`config.mk`:
```
export PLATFORM = ihp-sg13g2
export DESIGN_NAME = bram_arbiter_flat
export DESIGN_NICKNAME = d
export VERILOG_FILES = /design/src/rtl/bram_arbiter_if.sv /design/src/rtl/bram_arbiter.sv /design/src/flat_wrapper.sv
export SDC_FILE = /design/constraint.sdc
export NUM_CORES = 1
export LEC_CHECK = 0
export CAP_MARGIN = 20
export CORE_MARGIN = 25
export CORE_UTILIZATION = 40
export CTS_BUF_LIST = sg13g2_buf_4 sg13g2_buf_8
export CTS_CLUSTER_DIAMETER = 100
export DETAILED_ROUTE_END_ITERATION = 8
export DONT_BUFFER_PORTS = 1
export PLACE_DENSITY = 0.58
export SLEW_MARGIN = 20
export SYNTH_ARGS = -nofsm -noshare
export SYNTH_HDL_FRONTEND = slang
export SYNTH_SLANG_ARGS = --single-unit
```
`constraint.sdc`:
```
create_clock -name clk -period 4.5 [get_ports clk]
set_input_delay 0.9 -clock clk [delete_from_list [all_inputs] [get_ports clk]]
set_output_delay 0.9 -clock clk [all_outputs]
set_load 0.05 [all_outputs]
```
`src/rtl/bram_arbiter_if.sv`:
```
// Bundle of the fetch port, load/store port and BRAM pins around bram_arbiter.
// slave is the arbiter's view; master is the core/BRAM side.
interface bram_arbiter_if #(
    parameter int AW = 13,
    parameter int W  = 32
);
    logic          i_req;
    logic [AW-1:0] i_addr;
    logic [W-1:0]  i_rdata;
    logic          i_ack;

    logic          d_req;
    logic          d_we;
    logic [AW-1:0] d_addr;
    logic [W-1:0]  d_wdata;
    logic [3:0]    d_wmask;
    logic [W-1:0]  d_rdata;
    logic          d_ack;

    logic          m_rd_en;
    logic [AW-1:0] m_addr;
    logic [W-1:0]  m_rd_data;
    logic          m_rd_valid;
    logic          m_wr_en;
    logic [W-1:0]  m_wr_data;
    logic [3:0]    m_wr_mask;

    modport slave (
        input  i_req, i_addr, output i_rdata, i_ack,
        input  d_req, d_we, d_addr, d_wdata, d_wmask, output d_rdata, d_ack,
        output m_rd_en, m_addr, input m_rd_data, m_rd_valid,
        output m_wr_en, m_wr_data, m_wr_mask
    );

    modport master (
        output i_req, i_addr, input i_rdata, i_ack,
        output d_req, d_we, d_addr, d_wdata, d_wmask, input d_rdata, d_ack,
        input  m_rd_en, m_addr, output m_rd_data, m_rd_valid,
        input  m_wr_en, m_wr_data, m_wr_mask
    );
endinterface

```
`src/rtl/bram_arbiter.sv`:
```
// Round-robin arbiter sharing one single-port BRAM between instruction fetch
// and load/store; one transaction in flight, all BRAM pins registered.
module bram_arbiter #(
    parameter int AW = 13,
    parameter int W  = 32
) (
    input  logic           clk,
    input  logic           rst,
    bram_arbiter_if.slave  bus
);
    localparam logic [1:0] IDLE = 2'd0;
    localparam logic [1:0] RD   = 2'd1;
    localparam logic [1:0] WAIT = 2'd2;
    localparam logic [1:0] WR   = 2'd3;

    logic [1:0]    state;
    logic          owner_d;   // 1: D port owns the current transaction
    logic          last_d;    // 1: D port won the most recent grant
    logic          sel_d;
    logic          any_req;
    logic [AW-1:0] sel_addr;
    logic [W-1:0]  rd_word;

    // On a tie the port that did not win last time goes next.
    assign any_req  = bus.i_req | bus.d_req;
    assign sel_d    = bus.d_req & (~bus.i_req | ~last_d);
    assign sel_addr = sel_d ? bus.d_addr : bus.i_addr;
    assign rd_word  = bus.m_rd_data;

    always_ff @(posedge clk or posedge rst) begin
        if (rst) begin
            state         <= IDLE;
            owner_d       <= 1'b0;
            last_d        <= 1'b1;
            bus.i_rdata   <= '0;
            bus.i_ack     <= 1'b0;
            bus.d_rdata   <= '0;
            bus.d_ack     <= 1'b0;
            bus.m_rd_en   <= 1'b0;
            bus.m_addr    <= '0;
            bus.m_wr_en   <= 1'b0;
            bus.m_wr_data <= '0;
            bus.m_wr_mask <= '0;
        end else begin
            bus.i_ack <= 1'b0;
            bus.d_ack <= 1'b0;
            case (state)
                IDLE: begin
                    if (any_req) begin
                        bus.m_addr <= sel_addr;
                        owner_d    <= sel_d;
                        last_d     <= sel_d;
                        if (sel_d && bus.d_we) begin
                            bus.m_wr_en   <= 1'b1;
                            bus.m_wr_data <= bus.d_wdata;
                            bus.m_wr_mask <= bus.d_wmask;
                            state         <= WR;
                        end else begin
                            bus.m_rd_en <= 1'b1;
                            state       <= RD;
                        end
                    end
                end
                RD: begin
                    bus.m_rd_en <= 1'b0;
                    state       <= WAIT;
                end
                WAIT: begin
                    // rd_valid is only honoured here; stray pulses elsewhere are dropped.
                    if (bus.m_rd_valid) begin
                        if (owner_d) begin
                            bus.d_rdata <= rd_word;
                            bus.d_ack   <= 1'b1;
                        end else begin
                            bus.i_rdata <= rd_word;
                            bus.i_ack   <= 1'b1;
                        end
                        state <= IDLE;
                    end
                end
                WR: begin
                    bus.m_wr_en   <= 1'b0;
                    bus.m_wr_mask <= '0;
                    bus.d_ack     <= 1'b1;
                    state         <= IDLE;
                end
                default: state <= IDLE;
            endcase
        end
    end
endmodule

```
`src/flat_wrapper.sv`:
```
// flat-port wrapper written by rule: the top's interface ports become plain ports
module bram_arbiter_flat 
#(
    parameter int AW = 13,
    parameter int W  = 32
)
  (clk, rst, bus_i_req, bus_i_addr, bus_i_rdata, bus_i_ack, bus_d_req, bus_d_we, bus_d_addr, bus_d_wdata, bus_d_wmask, bus_d_rdata, bus_d_ack, bus_m_rd_en, bus_m_addr, bus_m_rd_data, bus_m_rd_valid, bus_m_wr_en, bus_m_wr_data, bus_m_wr_mask);
  bram_arbiter_if #(.AW(AW), .W(W)) bus_i ();
  input  logic clk;
  input  logic rst;
  input wire logic [$bits(bus_i.i_req)-1:0] bus_i_req;
  input wire logic [$bits(bus_i.i_addr)-1:0] bus_i_addr;
  output wire logic [$bits(bus_i.i_rdata)-1:0] bus_i_rdata;
  output wire logic [$bits(bus_i.i_ack)-1:0] bus_i_ack;
  input wire logic [$bits(bus_i.d_req)-1:0] bus_d_req;
  input wire logic [$bits(bus_i.d_we)-1:0] bus_d_we;
  input wire logic [$bits(bus_i.d_addr)-1:0] bus_d_addr;
  input wire logic [$bits(bus_i.d_wdata)-1:0] bus_d_wdata;
  input wire logic [$bits(bus_i.d_wmask)-1:0] bus_d_wmask;
  output wire logic [$bits(bus_i.d_rdata)-1:0] bus_d_rdata;
  output wire logic [$bits(bus_i.d_ack)-1:0] bus_d_ack;
  output wire logic [$bits(bus_i.m_rd_en)-1:0] bus_m_rd_en;
  output wire logic [$bits(bus_i.m_addr)-1:0] bus_m_addr;
  input wire logic [$bits(bus_i.m_rd_data)-1:0] bus_m_rd_data;
  input wire logic [$bits(bus_i.m_rd_valid)-1:0] bus_m_rd_valid;
  output wire logic [$bits(bus_i.m_wr_en)-1:0] bus_m_wr_en;
  output wire logic [$bits(bus_i.m_wr_data)-1:0] bus_m_wr_data;
  output wire logic [$bits(bus_i.m_wr_mask)-1:0] bus_m_wr_mask;
  assign bus_i.i_req = bus_i_req;
  assign bus_i.i_addr = bus_i_addr;
  assign bus_i_rdata = bus_i.i_rdata;
  assign bus_i_ack = bus_i.i_ack;
  assign bus_i.d_req = bus_d_req;
  assign bus_i.d_we = bus_d_we;
  assign bus_i.d_addr = bus_d_addr;
  assign bus_i.d_wdata = bus_d_wdata;
  assign bus_i.d_wmask = bus_d_wmask;
  assign bus_d_rdata = bus_i.d_rdata;
  assign bus_d_ack = bus_i.d_ack;
  assign bus_m_rd_en = bus_i.m_rd_en;
  assign bus_m_addr = bus_i.m_addr;
  assign bus_i.m_rd_data = bus_m_rd_data;
  assign bus_i.m_rd_valid = bus_m_rd_valid;
  assign bus_m_wr_en = bus_i.m_wr_en;
  assign bus_m_wr_data = bus_i.m_wr_data;
  assign bus_m_wr_mask = bus_i.m_wr_mask;
  bram_arbiter #(.AW(AW), .W(W)) u_core (.clk(clk), .rst(rst), .bus(bus_i));
endmodule
```
`ihp-sg13g2_excerpts/config.mk`:
```
# From ihp-sg13g2/config.mk (excerpt)
# A value set with ?= is a default, which the design's own settings replace.
export DONT_USE_CELLS += \
sg13g2_lgcp_1 \
sg13g2_sighold \
sg13g2_slgcp_1 \
sg13g2_dfrbp_2
export MIN_ROUTING_LAYER    ?= Metal2
export MAX_ROUTING_LAYER    ?= Metal5
```
`ihp-sg13g2_excerpts/tech.lef`:
```
# From ihp-sg13g2/lef/sg13g2_tech.lef (excerpt)
LAYER Metal1
  TYPE ROUTING ;
  DIRECTION HORIZONTAL ;
  PITCH 0.42 ;
  WIDTH 0.16 ;
END Metal1
LAYER Metal2
  TYPE ROUTING ;
  DIRECTION VERTICAL ;
  PITCH 0.48 ;
  WIDTH 0.20 ;
END Metal2
LAYER Metal3
  TYPE ROUTING ;
  DIRECTION HORIZONTAL ;
  PITCH 0.42 ;
  WIDTH 0.20 ;
END Metal3
LAYER Metal4
  TYPE ROUTING ;
  DIRECTION VERTICAL ;
  PITCH 0.48 ;
  WIDTH 0.20 ;
END Metal4
LAYER Metal5
  TYPE ROUTING ;
  DIRECTION HORIZONTAL ;
  PITCH 0.42 ;
  WIDTH 0.20 ;
END Metal5
# From ihp-sg13g2/lef/sg13g2_stdcell.lef (excerpt)
SITE CoreSite
  CLASS CORE ;
  SIZE 0.48 BY 3.78 ;
END CoreSite
```
`ihp-sg13g2_excerpts/setRC.tcl`:
```
# From ihp-sg13g2/setRC.tcl (excerpt)
# kohm/um and pF/um, for estimates until the routed wires are extracted.
set_layer_rc -layer Metal2 -resistance 2.53519E-03 -capacitance 1.69121E-04
set_layer_rc -layer Metal3 -resistance 1.54329E-03 -capacitance 1.82832E-04
set_layer_rc -layer Metal4 -resistance 6.31424E-04 -capacitance 1.66454E-04
set_layer_rc -layer Metal5 -resistance 6.84051E-04 -capacitance 8.57431E-05
set_wire_rc -signal -resistance 2.07259E-03 -capacitance 1.73072E-04
set_wire_rc -clock -resistance 2.48603E-03 -capacitance 1.44812E-04
```
`ihp-sg13g2_excerpts/cells.lib`:
```
/* An excerpt, not the whole library; the values are those that the flow read. It holds, for a
   selection of cell families, the type with the most total area after synthesis (run 1). Some cells
   of the worst setup path after layout (run 1) are included. Some of that path's arcs have their
   delay table, with only the index points near the path's slews and loads. Where several tables fit
   an arc's edges, the slowest sets its delay; tables that set no delay on this path are left out.
   Other cells, attributes and tables are omitted. */
/* ihp-sg13g2/lib/sg13g2_stdcell_typ_1p20V_25C.lib */
library (sg13g2_stdcell_typ_1p20V_25C) {
  delay_model : table_lookup;
  capacitive_load_unit (1,pf);
  leakage_power_unit : "1pW";
  time_unit : "1ns";
  voltage_unit : "1V";
  nom_temperature : 25;
  nom_voltage : 1.2;
  operating_conditions (sg13g2_stdcell_typ_1p20V_25C) {
    process : 1;
    temperature : 25;
    voltage : 1.2;
  }
  lu_table_template (TIMING_DELAY_7x7ds1) {
    variable_1 : input_net_transition;
    variable_2 : total_output_net_capacitance;
  }
  cell (sg13g2_buf_1) {
    area : 7.2576;
    pin (X) {
      direction : "output";
      function : "A";
      timing () {
        related_pin : "A";
        timing_sense : positive_unate;
        timing_type : combinational;
        cell_rise (TIMING_DELAY_7x7ds1) {
          index_1 ("0.0186, 0.0966, 0.174, 0.3294");
          index_2 ("0.0234, 0.039, 0.0648");
          values ( \
            "0.115315, 0.158891, 0.230819", \
            "0.149228, 0.192875, 0.26469", \
            "0.170779, 0.214343, 0.286279", \
            "0.202704, 0.246186, 0.317797" \
          );
        }
      }
    }
    pin (A) {
      direction : "input";
      capacitance : 0.00226339;
    }
  }
  cell (sg13g2_buf_8) {
    area : 23.5872;
    cell_leakage_power : 692.69;
    pin (X) {
      direction : "output";
      function : "A";
    }
    pin (A) {
      direction : "input";
      capacitance : 0.00856578;
    }
  }
  cell (sg13g2_dfrbpq_1) {
    area : 48.9888;
    cell_leakage_power : 510.516;
    pin (Q) {
      direction : "output";
      function : "IQ";
    }
    pin (CLK) {
      direction : "input";
      capacitance : 0.00276968;
    }
    pin (D) {
      direction : "input";
      capacitance : 0.00141962;
    }
    pin (RESET_B) {
      direction : "input";
      capacitance : 0.00508666;
    }
    ff (IQ,IQN) {
      clear : "RESET_B'";
      clocked_on : "CLK";
      next_state : "D";
    }
  }
  cell (sg13g2_mux2_1) {
    area : 18.144;
    cell_leakage_power : 246.339;
    pin (X) {
      direction : "output";
      function : "(!S*A0)+(S*A1)";
    }
    pin (A0) {
      direction : "input";
      capacitance : 0.00278055;
    }
    pin (A1) {
      direction : "input";
      capacitance : 0.00288461;
    }
    pin (S) {
      direction : "input";
      capacitance : 0.00505031;
    }
  }
  cell (sg13g2_mux2_2) {
    area : 19.9584;
    pin (X) {
      direction : "output";
      function : "(!S*A0)+(S*A1)";
      timing () {
        related_pin : "S";
        timing_sense : negative_unate;
        timing_type : combinational;
        when : "(A0 * !A1)";
        cell_fall (TIMING_DELAY_7x7ds1) {
          index_1 ("0.0186, 0.0966, 0.174");
          index_2 ("0.001, 0.0468, 0.078");
          values ( \
            "0.15996, 0.238554, 0.27659", \
            "0.193317, 0.272163, 0.310003", \
            "0.214624, 0.293276, 0.331283" \
          );
        }
      }
    }
    pin (A0) {
      direction : "input";
      capacitance : 0.00277208;
    }
    pin (A1) {
      direction : "input";
      capacitance : 0.00287527;
    }
    pin (S) {
      direction : "input";
      capacitance : 0.00504218;
    }
  }
  cell (sg13g2_nor2b_2) {
    area : 12.7008;
    pin (Y) {
      direction : "output";
      function : "!(A+!B_N)";
      timing () {
        related_pin : "B_N";
        timing_sense : positive_unate;
        timing_type : combinational;
        cell_fall (TIMING_DELAY_7x7ds1) {
          index_1 ("0.0186, 0.0966");
          index_2 ("0.001, 0.0468");
          values ( \
            "0.0700496, 0.129777", \
            "0.10684, 0.167617" \
          );
        }
      }
    }
    pin (A) {
      direction : "input";
      capacitance : 0.00567165;
    }
    pin (B_N) {
      direction : "input";
      capacitance : 0.00268047;
    }
  }
  cell (sg13g2_nor4_2) {
    area : 21.7728;
    pin (Y) {
      direction : "output";
      function : "!(A+B+C+D)";
      timing () {
        related_pin : "C";
        timing_sense : negative_unate;
        timing_type : combinational;
        cell_rise (TIMING_DELAY_7x7ds1) {
          index_1 ("0.0186, 0.0966, 0.174");
          index_2 ("0.001, 0.0468");
          values ( \
            "0.0914896, 0.366506", \
            "0.115165, 0.392629", \
            "0.13108, 0.416917" \
          );
        }
      }
    }
    pin (A) {
      direction : "input";
      capacitance : 0.00575888;
    }
    pin (B) {
      direction : "input";
      capacitance : 0.00571716;
    }
    pin (C) {
      direction : "input";
      capacitance : 0.00567206;
    }
    pin (D) {
      direction : "input";
      capacitance : 0.00553397;
    }
  }
  cell (sg13g2_o21ai_1) {
    area : 9.072;
    cell_leakage_power : 126.64;
    pin (Y) {
      direction : "output";
      function : "!((A1+A2)*B1)";
    }
    pin (A1) {
      direction : "input";
      capacitance : 0.00337155;
    }
    pin (A2) {
      direction : "input";
      capacitance : 0.0033406;
    }
    pin (B1) {
      direction : "input";
      capacitance : 0.00320963;
    }
  }
}
```
The excerpt's cells in the synthesized netlist (run 1) --
Instances and area:
- dfrbpq_1 | number 121, total area 5927.6 um2
- mux2_1 | number 69, total area 1251.9 um2
- mux2_2 | number 27, total area 538.9 um2
- buf_8 | number 7, total area 165.1 um2
- o21ai_1 | number 18, total area 163.3 um2
- buf_1 | number 3, total area 21.8 um2
- nor4_2 | number 1, total area 21.8 um2
- nor2b_2 | number 1, total area 12.7 um2
- other types (12) | number 65, total area 545.6 um2
- all cells | number 312, total area 8648.7 um2

Cell delays on the worst setup path of the routed design (run 1) --
Loads are pin plus wire capacitance. Wire resistance can move a delay away from a plain table lookup.
Launch: kind in2reg, arrival at the input port 0.9000 ns
Arcs:
- nor2b_2 | timing arc B_N to Y, edge in and out fall to fall, wire delay to the input 0.0002 ns, input slew 0.0004 ns, fanout 3, output load 0.0135 pF, cell delay 0.0776 ns, arrival at the output 0.9778 ns
- nor4_2 | timing arc C to Y, edge in and out fall to rise, wire delay to the input 0.0001 ns, input slew 0.0387 ns, fanout 5, output load 0.0281 pF, cell delay 0.2607 ns, arrival at the output 1.2386 ns
- buf_1 | timing arc A to X, edge in and out rise to rise, wire delay to the input 0.0005 ns, input slew 0.2850 ns, fanout 6, output load 0.0243 pF, cell delay 0.1960 ns, arrival at the output 1.4350 ns
- buf_1 | timing arc A to X, edge in and out rise to rise, wire delay to the input 0.0004 ns, input slew 0.1069 ns, fanout 7, output load 0.0404 pF, cell delay 0.1995 ns, arrival at the output 1.6349 ns
- buf_1 | timing arc A to X, edge in and out rise to rise, wire delay to the input 0.0002 ns, input slew 0.1698 ns, fanout 8, output load 0.0389 pF, cell delay 0.2127 ns, arrival at the output 1.8478 ns
- mux2_2 | timing arc S to X, edge in and out rise to fall, wire delay to the input 0.0002 ns, input slew 0.1640 ns, fanout 1, output load 0.0042 pF, cell delay 0.2174 ns, arrival at the output 2.0653 ns
End of the path: arrival 2.0654 ns, data required time 4.6757 ns, path slack 2.6103 ns

==> results of run 1 <==
metrics by stage:
| stage | cells | setup slack (ns) | utilization | hold WS, ns |
|---|---|---|---|---|
| 2_1_floorplan | 312 | 1.320 | - | 0.3110 |
| 3_3_place_gp | 333 | 2.316 | 0.4127 | 0.3255 |
| 3_5_place_dp | 333 | 2.290 | 0.4127 | 0.3303 |
| 4_1_cts | 389 | 2.594 | 0.4695 | 0.3369 |
| 5_1_grt | 389 | 2.541 | 0.4695 | 0.3502 |
| 6_report | 389 | 2.610 | 0.4695 | 0.3348 |
state kept, by name (all words and copies together), names as in the netlist:
name,cells
u_core.bus.d_ack,1
u_core.bus.d_rdata,32
u_core.bus.i_ack,1
u_core.bus.i_rdata,32
u_core.bus.m_addr,13
u_core.bus.m_rd_en,1
u_core.bus.m_wr_data,32
u_core.bus.m_wr_en,1
u_core.bus.m_wr_mask,4
u_core.last_d,1
u_core.owner_d,1
u_core.state,2
worst min-delay path by stage:
stage | from | endpoint | depth (start not counted)
2_1_floorplan | u_core.owner_d$_DFFE_PP0P_ | u_core.owner_d$_DFFE_PP0P_ | 1
3_3_place_gp | u_core.owner_d$_DFFE_PP0P_ | u_core.owner_d$_DFFE_PP0P_ | 1
3_5_place_dp | u_core.owner_d$_DFFE_PP0P_ | u_core.owner_d$_DFFE_PP0P_ | 1
4_1_cts | u_core.owner_d$_DFFE_PP0P_ | u_core.owner_d$_DFFE_PP0P_ | 1
5_1_grt | u_core.owner_d$_DFFE_PP0P_ | u_core.owner_d$_DFFE_PP0P_ | 1
6_report | u_core.owner_d$_DFFE_PP0P_ | u_core.owner_d$_DFFE_PP0P_ | 1
Yosys cell counts (all sizes together) (2+ instances only):
library cell	number	area, um2
dfrbpq	121	5928
mux2	96	1791
inv	18	97.98
o21ai	18	163.3
buf	15	232.2
a22oi	14	151.9
nand2	13	94.35
nor2	4	32.66
a21o	3	38.10
nand2b	3	27.22
and3	2	25.40
nor2b	2	21.77
nor4	2	32.66
layout make-up:
cell class	count	share of cell area
Clock buffer	49	0.1171
Clock inverter	7	0.003860
Inverter	18	0.009925
Multi-Input combinational cell	158	0.2422
Sequential cell	121	0.6004
Timing Repair Buffer	36	0.02647
worst max-delay path, cell delays in order:
cell and delay (ns):
sg13g2_nor2b_2 0.08, sg13g2_nor4_2 0.26, sg13g2_buf_1 0.20, sg13g2_buf_1 0.20, sg13g2_buf_1 0.21, sg13g2_mux2_2 0.22
power by group:
group | internal [mW] | switching [mW]
Clock | 0.799 | 0.362
Combinational | 0.334 | 0.174
Sequential | 2.19 | 1.12
Total | 3.33 | 1.66
cells by family (layout without fill, tap and decap cells):
kind of cell | count (synthesis) | in the layout | synth area share
multiplexers | 96 | 96 | 0.2071
AO/OA/AOI/OAI | 35 | 35 | 0.04085
flip-flops | 121 | 121 | 0.6854
buffers and inverters | 33 | 110 | 0.03818
AND/OR/NAND/NOR | 27 | 27 | 0.02853
routing by layer:
layer | global-route usage | part of all wire | vias to the layer above | routed length (um)
Metal4 | 0 | 0.010 | 0 | 188
Metal5 | 0 | 0 | - | 0
Metal1 | - | - | 1345 | -
Metal3 | 0.1003 | 0.43 | 25 | 8193
Metal2 | 0.1666 | 0.56 | 1268 | 10460
==> results by group, run 1 <==
Outcome
  • Run status: finished with violations
  • Violated checks: max-fanout violations

Global route
  • GRT Util Overall: 0.06492
  • Overflow left after global routing: 0
  • Wire length of the first global-routing pass: 26730 um
  • Via count of the first global-routing pass: 2983
  • Number of antenna violations at the first check in global routing: 0
  • Pin count of the biggest net entering global routing: 17

Die
  • Initial cell density of the core: 0.4113
  • Site row count: 38
  • Standard cell core area: 21030 um2
  • Height of the chip: 197.0 um
  • Number of top-level pins: 217
  • Horizontal die dimension: 197.0 um
  • Die area: 38830 um2
  • Tapcells inserted: 0

Synthesis
  • FF+latch count, synth: 121
  • Yosys synthesis warning count: 1
  • Average size of a mapped cell: 27.72 um2
  • Sequential cell area fraction in the yosys report: 0.6854
  • Post-Synthesis Cells: 312
  • Netlist cell types: 20
  • Netlist area before placement: 8649 um2
  • Most instantiated flip-flop cell in the synthesis netlist: sg13g2_dfrbpq_1
  • Synthesized netlist net count: 412

Job
  • Max Cap Viol: 0

STA
  • Total negative setup slack: 0 ns
  • Final clock period utilization by the worst path: 0.4199
  • Worst slew pin tran: 0.6578 ns
  • Time the final worst path needs with I/O delays and setup: 1.890 ns
  • Hold Fails Final Rpt: 0
  • Max-Slew Margin vs Limit: 0.7376
  • Setup repair after global routing missed its margin: false
  • Number of max-fanout violations in the final report: 1
  • Final setup skew: 0.007383 ns
  • Setup-failing EPs final: 0
  • Max Freq: 529.2 MHz
  • Max-slew violation total from the final report: 0

CTS
  • Clock slew at the register clock pins of the worst setup and hold paths: 0.02 ns
  • Setup Fix Bufs, Post-CTS: 0
  • Clock insertion delay at the later pin of the skew report: 0.30 ns
  • Root buffer selected by CTS: sg13g2_buf_8
  • Number of buffers inserted for hold repair after clock tree synthesis: 0
  • CTS H-tree depth: 5
  • Number of clock sinks seen by CTS: 121
  • TritonCTS clock tree: done
  • Number of gates resized after CTS: 0
  • Maximum count of clock buffers along a single path: 3
  • Num CTS Buffers: 49

Place
  • Cell Area, Placed: 8678 um2
  • Global placement routability congestion: 0.5846
  • Number of buffer cells added on primary ports: 0
  • Detailed Place HPWL: 15030 um

Power
  • Max IR drop VDD: 3.309 mV
  • Power per standard cell area: 504.9 nW/um2
  • Static power due to leakage: 780.2 nW
  • Design Power: 4.984 mW

Cells and area
  • Proportion of layout cells with a drive suffix above 1: 0.2031
  • Leading cell type in the layout, fill and taps excluded: sg13g2_dfrbpq_1
  • # fillers: 1109
  • Final instance area: 9872 um2
  • Post-synthesis to final-layout area growth: 14.14%
  • Combined area of the multi-input logic cells: 2391 um2
  • Total area of sequential cells: 5928 um2
  • Number of diodes added for antenna fixing: 0
  • Number of nets in the finished design: 484
  • Commonest cells after routing, fill and taps aside: 121 x sg13g2_dfrbpq_1, 69 x sg13g2_mux2_1, 49 x sg13g2_buf_8, 36 x sg13g2_buf_1, 27 x sg13g2_mux2_2

Critical path
  • Worst setup path startpoint: bus_i_req
  • Kind of start point of the critical path: input pin
  • Register-to-Register Setup Slack: 2.90 ns
  • Worst setup path class: input pin to register
  • Count of cells along the worst register-to-register path: 6
  • Largest fanout of any net on the critical path: 8
  • End of the worst register-to-register path: u_core.bus.i_rdata[11]$_DFFE_PP0P_
  • Timing endpoint of the critical path: u_core.bus.m_wr_data[4]$_DFFE_PP0P_
  • Required time of the critical path: 4.68 ns
  • Critical Path AT: 2.07 ns
  • Startpoint of the worst register-to-register path: u_core.state[1]$_DFFE_PP0P_
  • Endpoint type of the worst setup path: register

Hold path
  • Classification of the worst-slack hold path: register to register

Drt
  • Number of nets with antenna violations after detailed routing: 0
  • Wirelength, routed: 18840 um
  • # DRC: 0
  • Number of optimization iterations in the first detailed-route pass: 4
  • Via total after detailed routing: 2638
  • Number of vias per cell after detailed routing: 6.781
  • Per-cell routed wire length: 48.42 um
  • First DRT Iteration DRCs: 121
Power figures use the tool's default switching activity.
==> run 2, diff against run 1 <==
--- a/config.mk
+++ b/config.mk
@@ -5,6 +5,7 @@
 export SDC_FILE = /design/constraint.sdc
 export NUM_CORES = 1
 export LEC_CHECK = 0
+export ABC_AREA = 1
 export CAP_MARGIN = 20
 export CORE_MARGIN = 25
 export CORE_UTILIZATION = 40
==> constraint.sdc (replaced) <==
create_clock -name clk -period 1.9 [get_ports clk]
set_input_delay 0.38 -clock clk [delete_from_list [all_inputs] [get_ports clk]]
set_output_delay 0.38 -clock clk [all_outputs]
set_load 0.05 [all_outputs]
==> results by group, run 2 <==
STA
  • Setup-failing EPs final: 0
  • Total negative setup slack: 0 ns
  • Setup repair after global routing missed its margin: false
  • Least setup slack across all paths after layout: 0.6465 ns
  • Final setup skew: 0.005607 ns
  • Number of max-fanout violations in the final report: 1
  • Final clock period utilization by the worst path: 0.6597
  • Max-Slew Margin vs Limit: 0.8900
  • Max Freq: 797.8 MHz
  • Worst slew pin tran: 0.2757 ns
  • Final hold slack: 0.1873 ns
  • Time the final worst path needs with I/O delays and setup: 1.254 ns
  • Hold Fails Final Rpt: 0
  • Max-slew violation total from the final report: 0

Cells and area
  • Number of diodes added for antenna fixing: 0
  • Proportion of layout cells with a drive suffix above 1: 0.1119
  • Layout Utilization: 0.4716
  • Final instance area: 10380 um2
  • Commonest cells after routing, fill and taps aside: 121 x sg13g2_nand2_1, 121 x sg13g2_dfrbpq_1, 98 x sg13g2_o21ai_1, 79 x sg13g2_inv_1, 62 x sg13g2_buf_1
  • Number of nets in the finished design: 694
  • Leading registers by flop count: u_core.bus.d_rdata x32, u_core.bus.i_rdata x32, u_core.bus.m_wr_data x32
  • Post-synthesis to final-layout area growth: 15.02%
  • Number of non-filler instances in the completed layout: 599

Critical path
  • Endpoint type of the worst setup path: register
  • Kind of start point of the critical path: register
  • Critical Path AT: 1.41 ns
  • Largest fanout of any net on the critical path: 8
  • Register-to-Register Setup Slack: 0.65 ns
  • Required time of the critical path: 2.06 ns
  • Count of cells along the worst register-to-register path: 6
  • Startpoint of the worst register-to-register path: u_core.state[1]$_DFFE_PP0P_
  • Worst setup path class: register to register
  • End of the worst register-to-register path: u_core.bus.d_rdata[27]$_DFFE_PP0P_

Drt
  • # DRC: 0
  • Number of nets with antenna violations after detailed routing: 0
  • Wirelength, routed: 20880 um
  • First DRT Iteration DRCs: 137
  • Per-cell routed wire length: 34.86 um
  • Number of optimization iterations in the first detailed-route pass: 4
  • Number of vias per cell after detailed routing: 6.020
  • Via total after detailed routing: 3606

Power
  • Share of total power in the clock network: 0.244
  • Int Power: 7.378 mW
  • Power per standard cell area: 1088 nW/um2
  • Net switching power: 3.918 mW
  • Combinational cell fraction of total power: 0.099
  • Static power due to leakage: 788.6 nW
  • Switch share: 0.3468
  • Max IR drop VDD: 35.76 mV
  • Design Power: 11.30 mW
  • Register share of total power: 0.657

Synthesis
  • Average size of a mapped cell: 17.83 um2
  • Yosys top cell by area: sg13g2_dfrbpq_1
  • Top cells by instance count after synthesis: 121 x sg13g2_dfrbpq_1, 121 x sg13g2_nand2_1, 98 x sg13g2_o21ai_1
  • Dominant cells by area after synthesis: sg13g2_dfrbpq_1 66%, sg13g2_o21ai_1 9.9%, sg13g2_nand2_1 9.7%
  • Yosys synthesis warning count: 1
  • FF+latch count, synth: 121
  • Netlist cell types: 18
  • Netlist area before placement: 9023 um2
  • Synthesized netlist net count: 606
  • Most instantiated flip-flop cell in the synthesis netlist: sg13g2_dfrbpq_1
  • Sequential cell area fraction in the yosys report: 0.6569
  • Area share of the leading cell type in the synthesized netlist: 0.6569
  • Post-Synthesis Cells: 506

Hold path
  • Worst hold endpoint: u_core.bus.m_wr_mask[3]$_DFFE_PP0P_
  • Classification of the worst-slack hold path: input pin to register
  • Hold Path Origin: bus_d_wmask[3]
  • WHS Path Cells: 2

Die
  • Height of the chip: 200.2 um
  • Standard cell core area: 22010 um2
  • Number of top-level pins: 217
  • Die area: 40080 um2
  • Initial cell density of the core: 0.4100
  • Site row count: 39
  • Tapcells inserted: 0
  • Horizontal die dimension: 200.2 um

Job
  • Max Cap Viol: 0

Global route
  • Overflow left after global routing: 0
  • Via count of the first global-routing pass: 3835
  • Number of antenna violations at the first check in global routing: 0
  • Wire length of the first global-routing pass: 30030 um
  • Pin count of the biggest net entering global routing: 17
  • GRT Util Overall: 0.06940

CTS
  • Clock insertion delay at the later pin of the skew report: 0.30 ns
  • Number of gates resized after CTS: 0
  • Root buffer selected by CTS: sg13g2_buf_8
  • Num CTS Buffers: 49
  • TritonCTS clock tree: done
  • Setup Fix Bufs, Post-CTS: 0
  • Number of buffers inserted for hold repair after clock tree synthesis: 0
  • CTS H-tree depth: 5
  • Maximum count of clock buffers along a single path: 3
  • Clock slew at the register clock pins of the worst setup and hold paths: 0.02 ns
  • Number of clock sinks seen by CTS: 121

Place
  • Cell Area, Placed: 9184 um2
  • Number of buffer cells added on primary ports: 0
  • Global placement routability congestion: 0.5807
  • Number of placed instances with taps included: 543
  • Worst setup timing slack at the placement stage: 0.5413 ns
  • Detailed Place HPWL: 17000 um

Outcome
  • Violated checks: max-fanout violations
  • Run status: finished with violations
run 2: power groups by stage:
stage               clock [mW]  combinational (mW)  sequential (mW)
floorplan                    0               0.934             7.15
detailed placement           0                1.13             7.51
global placement             0                1.07             7.51
CTS                       2.79                1.13             7.49
global route              2.91                1.32             7.56
finish                    2.75                1.12             7.42
run 2: area by class of cell:
cell class                 instances  area, um2
clock buffer                      49       1156
multi-input combinational        283       2371
inverter                          75      417.3
sequential                       121       5928
clock inverter                     7      38.10
timing repair buffer              64      468.1
fill                            1276      11630
run 2: cell families (layout without fill, tap and decap cells):
family | after synthesis | count (layout) | share of synthesized area
and+or+nand+nor | 183 | 183 | 0.1617
DFF | 121 | 121 | 0.6569
buffers and inverters | 102 | 195 | 0.08023
AOI/OAI and AO/OA | 100 | 100 | 0.1011
run 2: routing by layer:
metal | up-vias | GRT usage | part of all wire | wire length, um
Metal2 | 1688 | 0.1719 | 0.54 | 11310
Metal4 | 0 | 0 | 0.0064 | 134
Metal1 | 1890 | - | - | -
Metal5 | - | 0 | 0 | 0
Metal3 | 28 | 0.1121 | 0.45 | 9433
run 2: how the worst max path moves through the flow:
stage | startpoint | end
after global placement | bus_d_req | u_core.bus.m_wr_mask[0]$_DFFE_PP0P_
final | u_core.state[1]$_DFFE_PP0P_ | u_core.bus.d_rdata[27]$_DFFE_PP0P_
after global routing | u_core.state[1]$_DFFE_PP0P_ | u_core.bus.d_rdata[27]$_DFFE_PP0P_
after CTS | u_core.state[1]$_DFFE_PP0P_ | u_core.bus.d_rdata[27]$_DFFE_PP0P_
after detailed placement | bus_d_req | u_core.bus.m_wr_data[6]$_DFFE_PP0P_
after floorplan | rst | u_core.bus.d_ack$_DFF_PP0_
run 2: critical path, stage by stage (launching register included):
cell             delay [ns]
sg13g2_dfrbpq_1        0.22
sg13g2_inv_1           0.06
sg13g2_nor2_1          0.11
sg13g2_nand3_1         0.23
sg13g2_buf_1           0.19
sg13g2_buf_1           0.17
sg13g2_o21ai_1         0.13
==> run 3, diff against run 2 <==
--- a/config.mk
+++ b/config.mk
@@ -13,7 +13,7 @@
 export CTS_CLUSTER_DIAMETER = 100
 export DETAILED_ROUTE_END_ITERATION = 8
 export DONT_BUFFER_PORTS = 1
-export PLACE_DENSITY = 0.58
+export PLACE_DENSITY = 0.6
 export SLEW_MARGIN = 20
 export SYNTH_ARGS = -nofsm -noshare
 export SYNTH_HDL_FRONTEND = slang
==> constraint.sdc (replaced) <==
create_clock -name clk -period 1 [get_ports clk]
set_input_delay 0.2 -clock clk [delete_from_list [all_inputs] [get_ports clk]]
set_output_delay 0.2 -clock clk [all_outputs]
set_load 0.05 [all_outputs]
==> results by group, run 3 (synthesis gave the netlist of run 2 again) <==
Outcome
  • Run status: finished with violations
  • Violated checks: max-fanout violations

Critical path
  • Largest fanout of any net on the critical path: 7
  • Critical Path AT: 1.13 ns
  • Endpoint type of the worst setup path: register
  • Kind of start point of the critical path: register
  • Worst setup path class: register to register
  • Required time of the critical path: 1.16 ns
  • Worst path slowest cell: sg13g2_dfrbpq_2
  • Crit-path cells: nor3_1, nand2_2, buf_8, buf_4, buf_2, o21ai_1
  • Highest cell delay on the worst timing path: 0.20 ns

Die
  • Number of top-level pins: 217
  • Tapcells inserted: 0
  • Die area: 40080 um2
  • Initial cell density of the core: 0.4100
  • Height of the chip: 200.2 um
  • Horizontal die dimension: 200.2 um
  • Site row count: 39
  • Standard cell core area: 22010 um2

Place
  • Worst setup timing slack at the placement stage: -0.03701 ns
  • Global placement routability congestion: 0.5934
  • Number of buffer cells added on primary ports: 0
  • Number of placed instances with taps included: 564
  • Detailed Place HPWL: 17300 um

Cells and area
  • Commonest cells after routing, fill and taps aside: 120 x sg13g2_nand2_1, 120 x sg13g2_dfrbpq_1, 98 x sg13g2_o21ai_1, 79 x sg13g2_inv_1, 55 x sg13g2_buf_8
  • Number of nets in the finished design: 767
  • Number of non-filler instances in the completed layout: 672
  • Leading registers by flop count: u_core.bus.d_rdata x32, u_core.bus.i_rdata x32, u_core.bus.m_wr_data x32
  • Number of diodes added for antenna fixing: 0
  • Post-synthesis to final-layout area growth: 28.96%
  • Proportion of layout cells with a drive suffix above 1: 0.1711

CTS
  • CTS H-tree depth: 5
  • TritonCTS clock tree: done
  • Root buffer selected by CTS: sg13g2_buf_8
  • Num CTS Buffers: 49
  • Number of clock sinks seen by CTS: 121
  • Clock insertion delay at the later pin of the skew report: 0.31 ns
  • Maximum count of clock buffers along a single path: 3
  • Clock slew at the register clock pins of the worst setup and hold paths: 0.02 ns

Drt
  • # DRC: 0
  • Number of nets with antenna violations after detailed routing: 0
  • Metal4 Routed Length: 459 um
  • Wirelength, routed: 22570 um
  • Metal3 Routed Length: 9816 um
  • Via total after detailed routing: 4029
  • Number of vias per cell after detailed routing: 5.996
  • Per-cell routed wire length: 33.59 um
  • First DRT Iteration DRCs: 210
  • Routed length on Metal2: 12300 um
  • Number of optimization iterations in the first detailed-route pass: 4

Global route
  • Number of antenna violations at the first check in global routing: 0
  • Wire length of the first global-routing pass: 31510 um
  • Overflow left after global routing: 0
  • Via count of the first global-routing pass: 4017
  • Pin count of the biggest net entering global routing: 17
  • GRT Util Overall: 0.07274

STA
  • Number of max-fanout violations in the final report: 1
  • Worst slew pin tran: 0.2834 ns
  • Max Freq: 1033 MHz
  • Least setup slack across all paths after layout: 0.03183 ns
  • Final clock period utilization by the worst path: 0.9682
  • Total negative setup slack: 0 ns
  • Max-slew violation total from the final report: 0
  • Hold Fails Final Rpt: 0
  • Final setup skew: 0.01142 ns
  • Time the final worst path needs with I/O delays and setup: 0.9682 ns
  • Max-Slew Margin vs Limit: 0.8870
  • Setup-failing EPs final: 0
  • Setup repair after global routing missed its margin: true

Power
  • Design Power: 22.04 mW
  • Static power due to leakage: 742.9 nW
  • Max IR drop VDD: 19.96 mV
  • Power per standard cell area: 1894 nW/um2

Job
  • Max Cap Viol: 0

Hold path
  • Classification of the worst-slack hold path: input pin to register
-- run 3: cell types whose count changed in the layout (fill, tap and decap cells not counted), sizes merged --
cell / previous run / this run
dlygate4sd3: 0 / 47
buf: 113 / 139
-- run 3: final cells by class --
class / count / area [um2]
Clock buffer: 49 / 1156
Clock inverter: 7 / 38.10
Fill cell: 1183 / 10370
Inverter: 75 / 420.9
Multi-Input combinational cell: 283 / 2379
Sequential cell: 121 / 5929
Timing Repair Buffer: 137 / 1713
-- run 3: worst max-delay path: cells and delay by family (launching register included) --
family | cells | cell delay [ns]
flip-flops | 1 | 0.20
buffers and inverters | 3 | 0.28
AO/OA/AOI/OAI | 1 | 0.13
AND/OR/NAND/NOR | 2 | 0.21
-- run 3: routing by layer --
layer	track usage	vias to the layer above	part of all wire
Metal1	-	2036	-
Metal2	0.1808	1908	0.54
Metal5	0	-	0
Metal3	0.1170	85	0.43
Metal4	0	0	0.020
-- run 3: where the power goes --
| part | internal [mW] | switching, mW |
|---|---|---|
| logic | 1.23 | 1.64 |
| clock network | 3.59 | 1.65 |
| registers | 9.59 | 4.33 |
-- run 3: timing repair --
action,CTS,global route
pin swaps,3,3
setup buffers,4,1
hold buffers,20,27
resized for setup,1,8
endpoints found under the setup margin,47,40
endpoints found under the hold margin,20,33
-- run 3: through the flow --
stage          hold WS, ns  instance area [um2]    util
3_3_place_gp        0.2803                 9589  0.4357
3_5_place_dp        0.2864                 9589  0.4357
6_report           0.01989                11640  0.5287
4_1_cts          0.0001887                11160  0.5072
2_1_floorplan       0.2902                 9028       -
5_1_grt          0.0002511                11640  0.5287
-- run 3: final timing paths --
path / from / slack (ns) / to / cells after the start
min reg2reg: u_core.bus.d_rdata[23]$_DFFE_PP0P_ / 0.28 / u_core.bus.d_rdata[23]$_DFFE_PP0P_ / 2
max in group asynchronous: rst / 0.06 / u_core.bus.m_addr[5]$_DFFE_PP0P_ / 4
max: u_core.state[0]$_DFFE_PP0P_ / 0.03 / u_core.bus.m_wr_data[11]$_DFFE_PP0P_ / 6
min: bus_d_wdata[0] / 0.02 / u_core.bus.m_wr_data[0]$_DFFE_PP0P_ / 2
max reg2reg: u_core.state[0]$_DFFE_PP0P_ / 0.03 / u_core.bus.m_wr_data[11]$_DFFE_PP0P_ / 6
min in group asynchronous: rst / 0.45 / u_core.bus.d_rdata[21]$_DFFE_PP0P_ / 2
